## src/rtl/encrypt_round_ctrl.sv

```systemverilog
// Multi-round block encryption sequencer around one combinational encrypt_engine.
// Optional ENC_STATS_EN adds a 16-bit delivered-block counter output (blocks_done).

module encrypt_engine #(
  parameter int unsigned BLOCK_WIDTH = 32
) (
  input  logic [BLOCK_WIDTH-1:0] data_i,
  input  logic [BLOCK_WIDTH-1:0] key_i,
  output logic [BLOCK_WIDTH-1:0] data_o
);
  logic [BLOCK_WIDTH-1:0] mixed;

  assign mixed  = data_i ^ key_i;
  assign data_o = {mixed[BLOCK_WIDTH-2:0], mixed[BLOCK_WIDTH-1]};
endmodule

module encrypt_round_ctrl #(
  parameter int unsigned BLOCK_WIDTH = 32,
  parameter int unsigned NUM_ROUNDS  = 8,
  parameter int unsigned KEY_ROT     = 3
) (
  input  logic                              clk,
  input  logic                              rst_n,
  input  logic                              flush,
  input  logic                              in_valid,
  output logic                              in_ready,
  input  logic [BLOCK_WIDTH-1:0]            in_data,
  input  logic [BLOCK_WIDTH-1:0]            in_key,
  output logic                              out_valid,
  input  logic                              out_ready,
  output logic [BLOCK_WIDTH-1:0]            out_data,
  output logic                              busy,
  output logic [$clog2(NUM_ROUNDS+1)-1:0]   round_idx
`ifdef ENC_STATS_EN
  ,
  output logic [15:0]                       blocks_done
`endif
);
  localparam int unsigned RW = $clog2(NUM_ROUNDS + 1);

  if (NUM_ROUNDS < 1) begin : g_bad_rounds
    $error("encrypt_round_ctrl: NUM_ROUNDS must be at least 1");
  end
  if (KEY_ROT < 1 || KEY_ROT >= BLOCK_WIDTH) begin : g_bad_rot
    $error("encrypt_round_ctrl: KEY_ROT must be in 1..BLOCK_WIDTH-1");
  end

  typedef enum logic [1:0] {
    S_IDLE,
    S_RUN,
    S_DONE
  } state_e;

  state_e                 state_q;
  logic                   in_ready_q;
  logic                   out_valid_q;
  logic                   busy_q;
  logic [RW-1:0]          round_q;
  logic [BLOCK_WIDTH-1:0] data_q;
  logic [BLOCK_WIDTH-1:0] key_q;

  logic [BLOCK_WIDTH-1:0] data_d;
  logic [BLOCK_WIDTH-1:0] key_d;
  logic [BLOCK_WIDTH-1:0] round_const;
  logic                   last_round;

  encrypt_engine #(
    .BLOCK_WIDTH(BLOCK_WIDTH)
  ) u_engine (
    .data_i(data_q),
    .key_i (key_q),
    .data_o(data_d)
  );

  // Next round key: rotate, then mix in the 1-based round number zero-extended.
  always_comb begin
    round_const = BLOCK_WIDTH'(round_q) + BLOCK_WIDTH'(1);
    key_d       = ((key_q << KEY_ROT) | (key_q >> (BLOCK_WIDTH - KEY_ROT))) ^ round_const;
    last_round  = (round_q == RW'(NUM_ROUNDS - 1));
  end

  always_ff @(posedge clk or negedge rst_n) begin
    if (!rst_n) begin
      state_q     <= S_IDLE;
      in_ready_q  <= 1'b1;
      out_valid_q <= 1'b0;
      busy_q      <= 1'b0;
      round_q     <= '0;
      data_q      <= '0;
      key_q       <= '0;
    end else if (flush) begin
      // Abort wins over everything; data/key registers intentionally keep their value.
      state_q     <= S_IDLE;
      in_ready_q  <= 1'b1;
      out_valid_q <= 1'b0;
      busy_q      <= 1'b0;
      round_q     <= '0;
    end else begin
      case (state_q)
        S_IDLE: begin
          if (in_valid) begin
            data_q     <= in_data;
            key_q      <= in_key;
            round_q    <= '0;
            state_q    <= S_RUN;
            in_ready_q <= 1'b0;
            busy_q     <= 1'b1;
          end
        end
        S_RUN: begin
          data_q  <= data_d;
          key_q   <= key_d;
          round_q <= round_q + RW'(1);
          if (last_round) begin
            state_q     <= S_DONE;
            out_valid_q <= 1'b1;
          end
        end
        S_DONE: begin
          if (out_ready) begin
            state_q     <= S_IDLE;
            out_valid_q <= 1'b0;
            in_ready_q  <= 1'b1;
            busy_q      <= 1'b0;
            round_q     <= '0;
          end
        end
        default: begin
          state_q     <= S_IDLE;
          in_ready_q  <= 1'b1;
          out_valid_q <= 1'b0;
          busy_q      <= 1'b0;
          round_q     <= '0;
        end
      endcase
    end
  end

  assign in_ready  = in_ready_q;
  assign out_valid = out_valid_q;
  assign busy      = busy_q;
  assign round_idx = round_q;
  assign out_data  = data_q;

`ifdef ENC_STATS_EN
  logic [15:0] blocks_q;

  always_ff @(posedge clk or negedge rst_n) begin
    if (!rst_n) begin
      blocks_q <= '0;
    end else if (out_valid_q && out_ready && !flush) begin
      blocks_q <= blocks_q + 16'd1;
    end
  end

  assign blocks_done = blocks_q;
`endif

endmodule

```

## config.mk

```make
export PLATFORM = ihp-sg13g2
export DESIGN_NAME = encrypt_round_ctrl
export DESIGN_NICKNAME = d
export VERILOG_FILES = /design/src/rtl/encrypt_round_ctrl.sv
export SDC_FILE = /design/constraint.sdc
export NUM_CORES = 1
export LEC_CHECK = 0
export BUFFER_PORTS_ARGS = -buffer_cell sg13g2_buf_2
export CAP_MARGIN = 5
export CELL_PAD_IN_SITES_DETAIL_PLACEMENT = 1
export CELL_PAD_IN_SITES_GLOBAL_PLACEMENT = 2
export CORE_MARGIN = 35
export CORE_UTILIZATION = 28
export CTS_BUF_LIST = sg13g2_buf_2
export CTS_CLUSTER_DIAMETER = 40
export DETAILED_ROUTE_END_ITERATION = 8
export GPL_TIMING_DRIVEN = 0
export PLACE_DENSITY_LB_ADDON = 0.1
export RECOVER_POWER = 50
export SKIP_LAST_GASP = 1
export SYNTH_ARGS = -nofsm -noshare
export SYNTH_HDL_FRONTEND = slang
export SYNTH_SLANG_ARGS = --single-unit
```

## constraint.sdc

```tcl
create_clock -name clk -period 1.3 [get_ports clk]
set_input_delay 0.26 -clock clk [delete_from_list [all_inputs] [get_ports clk]]
set_output_delay 0.26 -clock clk [all_outputs]
set_load 0.01 [all_outputs]
```

==> key figures, run 1 <==
Clock tree
  • H-Tree Depth: 4
  • CTS tree: built
  • CTS buffer count: 17
  • Worst-path clk slew: roughly 70 ps
  • Clock Path Buffers: 2
  • Clock sink count: 73
  • Worst skew pair latency: 360 ps
  • Clk root buf: buf_2

Global route
  • First-pass GRT wire length: 30,700 µm
  • Largest net degree at the start of global routing: 17
  • GRT overflow: 0
  • Antenna violations before repair: 0
  • Total GRT Usage: under 10%
  • Vias in the first global route: 4,049

Logic synthesis
  • Unique masters post-synth: 28
  • Cell taking the most area after synthesis: dfrbpq_1
  • Net Count, Synth: 508
  • Commonest cells post-synth: dfrbpq_1 (73), nand2_1 (69), o21ai_1 (69)
  • Most common cell in the synthesized netlist: dfrbpq_1
  • Post-Syn Area: slightly above 0.007 mm²
  • Post-synthesis register bit count: 73
  • Synth warnings: 1
  • Seq/Total Area, Yosys: about half
  • Share of the synthesized area in the top cell type: 49.66%
  • Avg Cell Area, Syn: 16.40 µm²
  • Top_reg_cell synth: dfrbpq_1
  • Gate Count Post-Synth: 439
  • Top post-synthesis cells by area: dfrbpq_1 (50%), o21ai_1 (8.7%), a21oi_1 (8.2%)

Floorplanning
  • DIE WIDTH: approximately 230 µm
  • IO Count: 108
  • Initial core utilization: between 20% and 30%
  • Tap Count: 0
  • Core area: 0.02485 mm²
  • Die H: roughly 230 µm
  • Row Count: 41
  • Die area: about 0.053 mm²

Worst setup path
  • CP startpoint kind: input pin
  • Crit path kind: in2reg
  • CP Cell Sequence: dlygate4sd3_1 -> buf_2 -> nor2_1 -> nand2b_1 -> buf_8 -> buf_16 -> buf_8 -> buf_8 -> buf_4 -> o21ai_1
  • Required time of the critical path: approximately 1500 ps
  • Critical path's slowest cell: dlygate4sd3_1
  • Crit. End Element: flip-flop
  • Critical path fanouts, max: 8
  • CP arrival: 1500 ps
  • Largest incremental delay on the critical path: ~360 ps
  • Worst path most repeated cell: buf_8

Power and ir drop
  • Pwr dens: about 630 mW/mm²
  • P_leak: approximately 1 µW
  • Max IR drop VDD: between 8000 and 9000 µV

Run status
  • Failing checks: fanout limit
  • Status: finished with violations

Timing
  • Worst hold slack: slightly above 100 ps
  • Total negative slack: 0 ps
  • Crit share post-route: a little over nine tenths
  • Hold Fails Final Rpt: 0
  • Final setup margin: 40.76 ps
  • Skew final: roughly 8.0 ps
  • Fin crit period: 1259 ps
  • Worst slew pin tran: between 200 and 300 ps
  • Fmax: between 700 and 800 MHz
  • Pins Over Slew Limit: 0
  • Max-fanout violation count: 1
  • RSZ-0062 raised after global routing: false
  • Worst slew margin: 89.16%
  • Final Setup Violations: 0

Min path
  • Worst hold path class: in2reg

Final layout
  • Nets@finish: roughly 680
  • Layout Utilization: a little over a third
  • Share of layout cells above drive strength 1: 26.14%
  • Area delta synth->final: 22.27%
  • # diodes: 0
  • # fillers: ~1,800

Place
  • Routability Congestion: roughly 0.52
  • Setup WS pre-CTS: -442.7 ps
  • Port Buffers: about 110
  • Hpwl dp: about 18,000 µm

Drt
  • Antenna Nets Post-Route: 0
  • Routed vias: about 3,400
  • Drt drc: 0
  • WL/cell: 34.81 µm
  • WL Metal2: ~11,000 µm
  • Vias per cell: roughly 5.6
  • First-pass detailed-route iteration total: 5
  • Metal4 wire length: between 20 and 25 µm
  • Final WL: between 20,000 and 25,000 µm
  • 1st-iter DRT viols: ~130
  • Routed Metal3 length: around 10,000 µm

Flow run
  • Max_cap viols: 0
## registers in the layout, indices dropped and copies added, names as in the netlist
name       cells
key_q         32
out_data      32
round_idx      4
state_q        2
busy           1
in_ready       1
out_valid      1
## path summary, 6_finish.rpt
check / depth (start not counted) / start / slack, ps / end
min: 3 / in_data[13] / 100 / out_data[13]
max reg2reg: 10 / state_q[0] / 90 / key_q[7]
min in group asynchronous: 2 / rst_n / 260 / round_idx[3]
min reg2reg: 2 / out_data[23] / 310 / out_data[23]
max: 10 / flush / 40 / key_q[7]
max in group asynchronous: 4 / rst_n / 370 / out_data[27]
## cells in the final DEF, fill, tap and decap left out
cell,count
dfrbpq_1,71
nor3_1,2
buf_2,124
dfrbpq_2,2
o21ai_1,69
buf_4,11
inv_1,13
a21oi_1,65
xor2_1,6
nand2b_1,2
nand4_1,1
a21o_1,1
buf_1,41
and3_1,1
nand2_1,69
buf_8,18
a22oi_1,2
or3_1,1
nand2b_2,1
buf_16,1
nor2_1,40
or2_1,1
nor2b_2,1
dlygate4sd3_1,1
nand3_1,1
xnor2_1,35
nor2_2,2
nor4_1,1
mux2_1,4
and2_1,25
## repair_timing
item	CTS	global route
setup endpoints to repair	61	57
hold buffers	0	1
endpoints found under the hold margin	0	2
pin swaps	0	3
setup buffers	0	1
gates resized for setup	23	16
## area by class of cell
| cell class | count | area, µm² | area share [%] |
|---|---|---|---|
| clock buffer | 17 | 154.2 | 1.751 |
| buffer | 30 | 502.6 | 5.708 |
| clock inverter | 7 | 38.10 | 0.4327 |
| inverter | 6 | 32.66 | 0.3709 |
| multi-input combinational | 330 | 3086 | 35.05 |
| sequential | 73 | 3580 | 40.66 |
| timing repair buffer | 149 | 1412 | 16.03 |
## stage by stage
step	total power, µW	instance area [µm²]	instances
2_1_floorplan	4302	7201	439
3_3_place_gp	4765	8172	546
3_5_place_dp	4824	8462	586
4_1_cts	5656	8729	610
5_1_grt	5887	8805	612
6_report	5578	8805	612
## cells by family after synthesis
kind of cell           count (synthesis)  synth area share [%]
XOR/XNOR                              41                 8.264
buffers and inverters                 36                 7.533
flip-flops                            73                 49.66
AND/OR/NAND/NOR                      148                 16.18
AO/OA/AOI/OAI                        137                 17.36
multiplexers                           4                 1.008
## worst max-delay path: cells and delay by family
family | cells | cell delay, ps
compound gates | 1 | 100
buf+inv | 7 | 930
simple gates | 2 | 200
## per-layer routing
layer / vias up / part of all wire [%] / GRT usage (%)
Metal3: 8 / 47 / 9.335
Metal1: 1861 / - / -
Metal2: 1554 / 53 / 12.77
Metal5: - / 0 / 0
Metal4: 0 / 0.10 / 0
## report_power, final
group          internal (µW)  switching, µW
Combinational            542            539
Sequential              3460            210
Clock                    271            553
No activity file was read; power rests on OpenSTA's default activity.
==> inputs of run 2 (changes only) <==
Settings changed: CORE_UTILIZATION 28 to 38.
==> key figures, run 2 (synthesis results as in run 1) <==
Run status
  • Status: finished with violations (unchanged)
  • Failing checks: fanout limit (unchanged)

Final layout
  • Nets@finish: 675 (was 676)
  • Commonest non-fill, non-tap cells in the layout: buf_2 (114), dfrbpq_1 (71), o21ai_1 (69) (was buf_2 (124), dfrbpq_1 (71), nand2_1 (69), o21ai_1 (69), a21oi_1 (65))
  • Commonest non-fill, non-tap cell in the layout: buf_2 (unchanged)
  • # diodes: 0 (unchanged)
  • Share of layout cells above drive strength 1: 24.71% (was 26.14%)
  • Area delta synth->final: 22.02% (was 22.27%)
  • # fillers: 1,288 (was 1,823)

Power and ir drop
  • Overall power: 5566 µW (was 5578 µW)
  • Pwr dens: 633.4 mW/mm² (was 633.5 mW/mm²)
  • Max IR drop VDD: 7452 µV (was 8100 µV)
  • P_leak: 0.5821 µW (was 0.9976 µW)

Min path
  • HP Start: flush (was in_data[13])
  • Worst hold path class: in2reg (unchanged)

Timing
  • RSZ-0062 raised after global routing: true (was false)
  • Fin crit period: 1237 ps (was 1259 ps)
  • Crit share post-route: 95.15% (was 96.86%)
  • Skew final: 16.37 ps (was 8.025 ps)
  • Worst slew margin: 89.65% (was 89.16%)
  • Pins Over Slew Limit: 0 (unchanged)
  • Max-fanout violation count: 1 (unchanged)
  • Worst slew pin tran: 259.5 ps (was 271.9 ps)
  • Final setup margin: 63.07 ps (was 40.76 ps)
  • Fmax: 808.5 MHz (was 794.1 MHz)
  • Worst hold slack: 113.7 ps (was 102.7 ps)
  • Final Setup Violations: 0 (unchanged)
  • Hold Fails Final Rpt: 0 (unchanged)

Drt
  • WL Metal2: 10,760 µm (was 11,210 µm)
  • Drt drc: 0 (unchanged)
  • Metal4 wire length: 84 µm (was 22 µm)
  • Final WL: 20,210 µm (was 21,310 µm)
  • 1st-iter DRT viols: 128 (was 129)
  • Vias per cell: 5.712 (was 5.593)
  • WL/cell: 33.08 µm (was 34.81 µm)
  • First-pass detailed-route iteration total: 4 (was 5)
  • Antenna Nets Post-Route: 0 (unchanged)
  • Routed Metal3 length: 9365 µm (was 10,070 µm)
  • Routed vias: 3,490 (was 3,423)

Worst setup path
  • Worst R2R Start: state_q[0] (unchanged)
  • Crit path kind: reg2reg (was in2reg)
  • CP startpoint: state_q[0] (was flush)
  • Crit. End Element: flip-flop (unchanged)
  • Required time of the critical path: 1490 ps (was 1540 ps)
  • CP startpoint kind: flip-flop (was input pin)
  • CP arrival: 1420 ps (was 1500 ps)
  • Critical path fanouts, max: 8 (unchanged)

Clock tree
  • Clock sink count: 73 (unchanged)
  • H-Tree Depth: 4 (unchanged)
  • Clock Path Buffers: 2 (unchanged)
  • Worst-path clk slew: 70 ps (about the same)
  • CTS tree: built (unchanged)
  • Clk root buf: buf_2 (unchanged)
  • Worst skew pair latency: 330 ps (was 360 ps)
  • CTS buffer count: 17 (unchanged)
  • # hold bufs at CTS: 0 (unchanged)

Place
  • Setup WS pre-CTS: -424.5 ps (was -442.7 ps)
  • Routability Congestion: 0.5342 (was 0.5211)
  • Hpwl dp: 16,650 µm (was 17,640 µm)
  • Port Buffers: 107 (unchanged)

Global route
  • Vias in the first global route: 3,964 (was 4,049)
  • GRT overflow: 0 (unchanged)
  • Largest net degree at the start of global routing: 17 (unchanged)
  • First-pass GRT wire length: 29,330 µm (was 30,700 µm)
  • Antenna violations before repair: 0 (unchanged)
  • Total GRT Usage: 6.227% (was 5.443%)

Floorplanning
  • Die H: 207.7 µm (was 230.4 µm)
  • Row Count: 35 (was 41)
  • IO Count: 108 (unchanged)
  • Core area: 0.01816 mm² (was 0.02485 mm²)
  • DIE WIDTH: 207.7 µm (was 230.4 µm)
  • Tap Count: 0 (unchanged)
  • Initial core utilization: 39.65% (was 28.98%)
  • Die area: 0.04312 mm² (was 0.05307 mm²)

Flow run
  • Max_cap viols: 0 (unchanged)
==> run 2: cell types whose count changed in the layout (fill, tap and decap cells not counted), sizes merged <==
| cell | previous run | this run |
|---|---|---|
| dlygate4sd3 | 1 | 0 |
==> run 2: worst max-delay path, cell delays in order, from the launching register on <==
cell and delay, ps:
dfrbpq_2 200, buf_8 70, buf_4 90, nand2b_2 40, buf_8 80, buf_8 70
buf_4 110, buf_4 120, buf_4 120, a21oi_1 80, o21ai_1 110
==> run 2: final cells by class <==
cell class | instances | area, µm² | area share [%]
plain buffers | 30 | 515.3 | 5.864
clock buffers | 17 | 154.2 | 1.755
clock inverters | 7 | 38.10 | 0.4336
inverters | 6 | 32.66 | 0.3717
multi-input cells | 330 | 3086 | 35.12
flip-flops and latches | 73 | 3580 | 40.74
repair buffers | 148 | 1381 | 15.71
==> run 2: per-stage QoR <==
step / instances / util (%) / area, µm² / TNS [ps]
floorplan: 439 / - / 7201 / 0
global placement: 546 / 45.00 / 8172 / -12720
detailed placement: 586 / 46.59 / 8462 / -14270
CTS: 611 / 48.18 / 8751 / 0
global route: 611 / 48.38 / 8787 / -10.62
finish: 611 / 48.38 / 8787 / 0
==> run 2: per-layer routing <==
layer   vias to the layer above  GRT usage (%)  part of all wire, %
Metal4                        0              0                 0.42
Metal5                        -              0                    0
Metal2                     1608          14.80                   53
Metal1                     1859              -                    -
Metal3                       23          10.53                   46
==> run 2: report_power, final <==
part / switching [µW] / internal, µW
Sequential: 208 / 3460
Combinational: 537 / 536
Clock: 554 / 271
==> run 2: what timing repair did <==
action / CTS / global route
endpoints found under the hold margin: 0 / 0
pin swaps: 0 / 2
setup buffers: 1 / 0
resized for setup: 25 / 13
setup endpoints to repair: 61 / 42
==> run 2: path summary, 6_finish.rpt <==
| kind | endpoint | slack (ps) | depth (start not counted) |
|---|---|---|---|
| max | out_data[20] | 60 | 10 |
| min | in_ready | 110 | 2 |
| max reg2reg | out_data[20] | 60 | 10 |
| min reg2reg | out_data[13] | 310 | 2 |
| max in group asynchronous | out_data[21] | 330 | 4 |
| min in group asynchronous | key_q[5] | 290 | 2 |
==> inputs of run 3 (changes only) <==
Settings changed: REMOVE_ABC_BUFFERS set to 1.
==> key figures, run 3 (synthesis results as in run 1) <==
Final layout
  • Area delta synth->final: 15.12% (was 22.02%)
  • Commonest non-fill, non-tap cell in the layout: buf_2 (unchanged)
  • Share of layout cells above drive strength 1: 20.77% (was 24.71%)
  • Commonest non-fill, non-tap cells in the layout: buf_2 (116), dfrbpq_1 (73), nand2_1 (69), o21ai_1 (69), a21oi_1 (65) (was buf_2 (114), dfrbpq_1 (71), o21ai_1 (69))
  • # fillers: 1,322 (was 1,288)
  • Finished Layout Cells: 597 (was 611)
  • Post-route cell area: 0.008290 mm² (was 0.008787 mm²)
  • # diodes: 0 (unchanged)
  • Nets@finish: 661 (was 675)

Worst setup path
  • Worst path most repeated cell: mux2_1 (was buf_4)
  • Critical path fanouts, max: 8 (unchanged)
  • Cell family with most CP delay: buffers and inverters (unchanged)
  • CP startpoint kind: flip-flop (unchanged)
  • Required time of the critical path: 1520 ps (was 1490 ps)
  • CP Cell Sequence: nand2b_2 -> buf_1 -> buf_2 -> mux2_1 -> mux2_1 (was buf_8 -> buf_4 -> nand2b_2 -> buf_8 -> buf_8 -> buf_4 -> buf_4 -> buf_4 -> a21oi_1 -> o21ai_1)
  • Crit path kind: reg2reg (unchanged)
  • Critical path's slowest cell: dfrbpq_1 (was dfrbpq_2)
  • CP bufs+invs: 2 (was 7)
  • Largest incremental delay on the critical path: 270 ps (was 200 ps)
  • CP arrival: 1420 ps (about the same)
  • Crit. End Element: flip-flop (unchanged)

Power and ir drop
  • Overall power: 5419 µW (was 5566 µW)
  • Pint: 4179 µW (was 4267 µW)
  • Sw Ratio: 22.87% (was 23.33%)
  • Switch Pwr: 1239 µW (was 1299 µW)
  • Clock power frac: 14.8% (about the same)
  • Sequential power share: 67.6% (was 65.9%)
  • P_leak: 0.5996 µW (was 0.5821 µW)
  • Max IR drop VDD: 8852 µV (was 7452 µV)
  • Pwr dens: 653.7 mW/mm² (was 633.4 mW/mm²)
  • Gate power share: 17.6% (was 19.3%)

Floorplanning
  • IO Count: 108 (unchanged)
  • Core area: 0.01816 mm² (unchanged)
  • Initial core utilization: 39.65% (unchanged)
  • Die H: 207.7 µm (unchanged)
  • Die area: 0.04312 mm² (unchanged)
  • Tap Count: 0 (unchanged)
  • Row Count: 35 (unchanged)
  • DIE WIDTH: 207.7 µm (unchanged)

Timing
  • Fin crit period: 1198 ps (was 1237 ps)
  • Hold Fails Final Rpt: 0 (unchanged)
  • Max-fanout violation count: 1 (unchanged)
  • Skew final: 7.137 ps (was 16.37 ps)
  • Final Setup Violations: 0 (unchanged)
  • Pins Over Slew Limit: 0 (unchanged)
  • Worst slew pin tran: 251.9 ps (was 259.5 ps)
  • Worst slew margin: 89.95% (was 89.65%)
  • Total negative slack: 0 ps (unchanged)
  • Fmax: 834.5 MHz (was 808.5 MHz)
  • Crit share post-route: 92.18% (was 95.15%)
  • Worst hold slack: 95.81 ps (was 113.7 ps)

Global route
  • Metal3 GRT Util: 8.906% (was 10.53%)
  • Metal4 Resource Use GR: 0% (unchanged)
  • Antenna violations before repair: 0 (unchanged)
  • GRT busiest layer: Metal2 (unchanged)
  • Vias in the first global route: 3,797 (was 3,964)
  • First-pass GRT wire length: 27,090 µm (was 29,330 µm)
  • GRT overflow: 0 (unchanged)
  • Metal2 Use GR: 14.34% (was 14.80%)
  • Total GRT Usage: 5.669% (was 6.227%)
  • Largest net degree at the start of global routing: 17 (unchanged)

Place
  • Post-DP Area: 0.008069 mm² (was 0.008462 mm²)
  • Routability Congestion: 0.5218 (was 0.5342)
  • Port Buffers: 107 (unchanged)
  • Hpwl dp: 14,950 µm (was 16,650 µm)
  • Placed cells: 572 (was 586)

Clock tree
  • CTS tree: built (unchanged)
  • H-Tree Depth: 4 (unchanged)
  • Clk root buf: buf_2 (unchanged)
  • Clock sink count: 73 (unchanged)
  • Clock Path Buffers: 2 (unchanged)
  • Worst skew pair latency: 330 ps (about the same)
  • Worst-path clk slew: 70 ps (about the same)
  • CTS buffer count: 17 (unchanged)

Drt
  • Antenna Nets Post-Route: 0 (unchanged)
  • Routed Metal3 length: 7963 µm (was 9365 µm)
  • Vias per cell: 5.693 (was 5.712)
  • Routed vias: 3,399 (was 3,490)
  • WL/cell: 30.62 µm (was 33.08 µm)
  • Metal4 wire length: 18 µm (was 84 µm)
  • Final WL: 18,280 µm (was 20,210 µm)
  • First-pass detailed-route iteration total: 4 (unchanged)
  • 1st-iter DRT viols: 129 (was 128)
  • WL Metal2: 10,300 µm (was 10,760 µm)
  • Drt drc: 0 (unchanged)

Run status
  • Failing checks: fanout limit (unchanged)
  • Status: finished with violations (unchanged)

Flow run
  • Max_cap viols: 0 (unchanged)

Min path
  • Worst hold path class: in2reg (unchanged)
## run 3: cell count changes in the layout (fill, tap and decap cells not counted), sizes merged
| cell | previous run | this run |
|---|---|---|
| buf | 195 | 181 |
## run 3: layer usage
layer   vias up  part of all wire, %
Metal5        -                    0
Metal4        0                0.098
Metal3       10                   44
Metal2     1558                   56
Metal1     1831                    -
## run 3: worst paths after layout
path / startpoint / endpoint / slack [ps] / depth (start not counted)
max in group asynchronous: rst_n / key_q[3] / 260 / 5
worst min-delay path: flush / out_valid / 100 / 2
worst max-delay path: state_q[1] / key_q[31] / 100 / 5
worst min register to register: key_q[10] / key_q[10] / 310 / 2
min in group asynchronous: rst_n / out_data[17] / 380 / 3
worst max register to register: state_q[1] / key_q[31] / 100 / 5
## run 3: stage by stage
stage | setup slack (ps) | utilization, %
4_1_cts | 21.11 | 45.61
6_report | 101.6 | 45.64
3_3_place_gp | -2136 | 42.19
5_1_grt | -0.3745 | 45.64
3_5_place_dp | -231.8 | 44.43
2_1_floorplan | -1102 | -
## run 3: what timing repair did
item                       CTS  global route
setup endpoints to repair   39            35
resized for setup           15            11
hold buffers                 0             0
setup buffers                0             2
## run 3: final cells by class
class	count	area, µm²	share of cell area, %
flip-flops and latches	73	3576	43.14
repair buffers	164	1406	16.96
clock inverters	7	38.10	0.4596
inverters	6	32.66	0.3940
clock buffers	17	154.2	1.860
multi-input cells	330	3083	37.19
## run 3: power by group through the flow
stage	clock (µW)	sequential, µW	combinational, µW
2_1_floorplan	0	3710	516
3_3_place_gp	0	3730	936
3_5_place_dp	0	3730	983
4_1_cts	835	3670	997
5_1_grt	914	3700	1090
6_report	802	3670	952
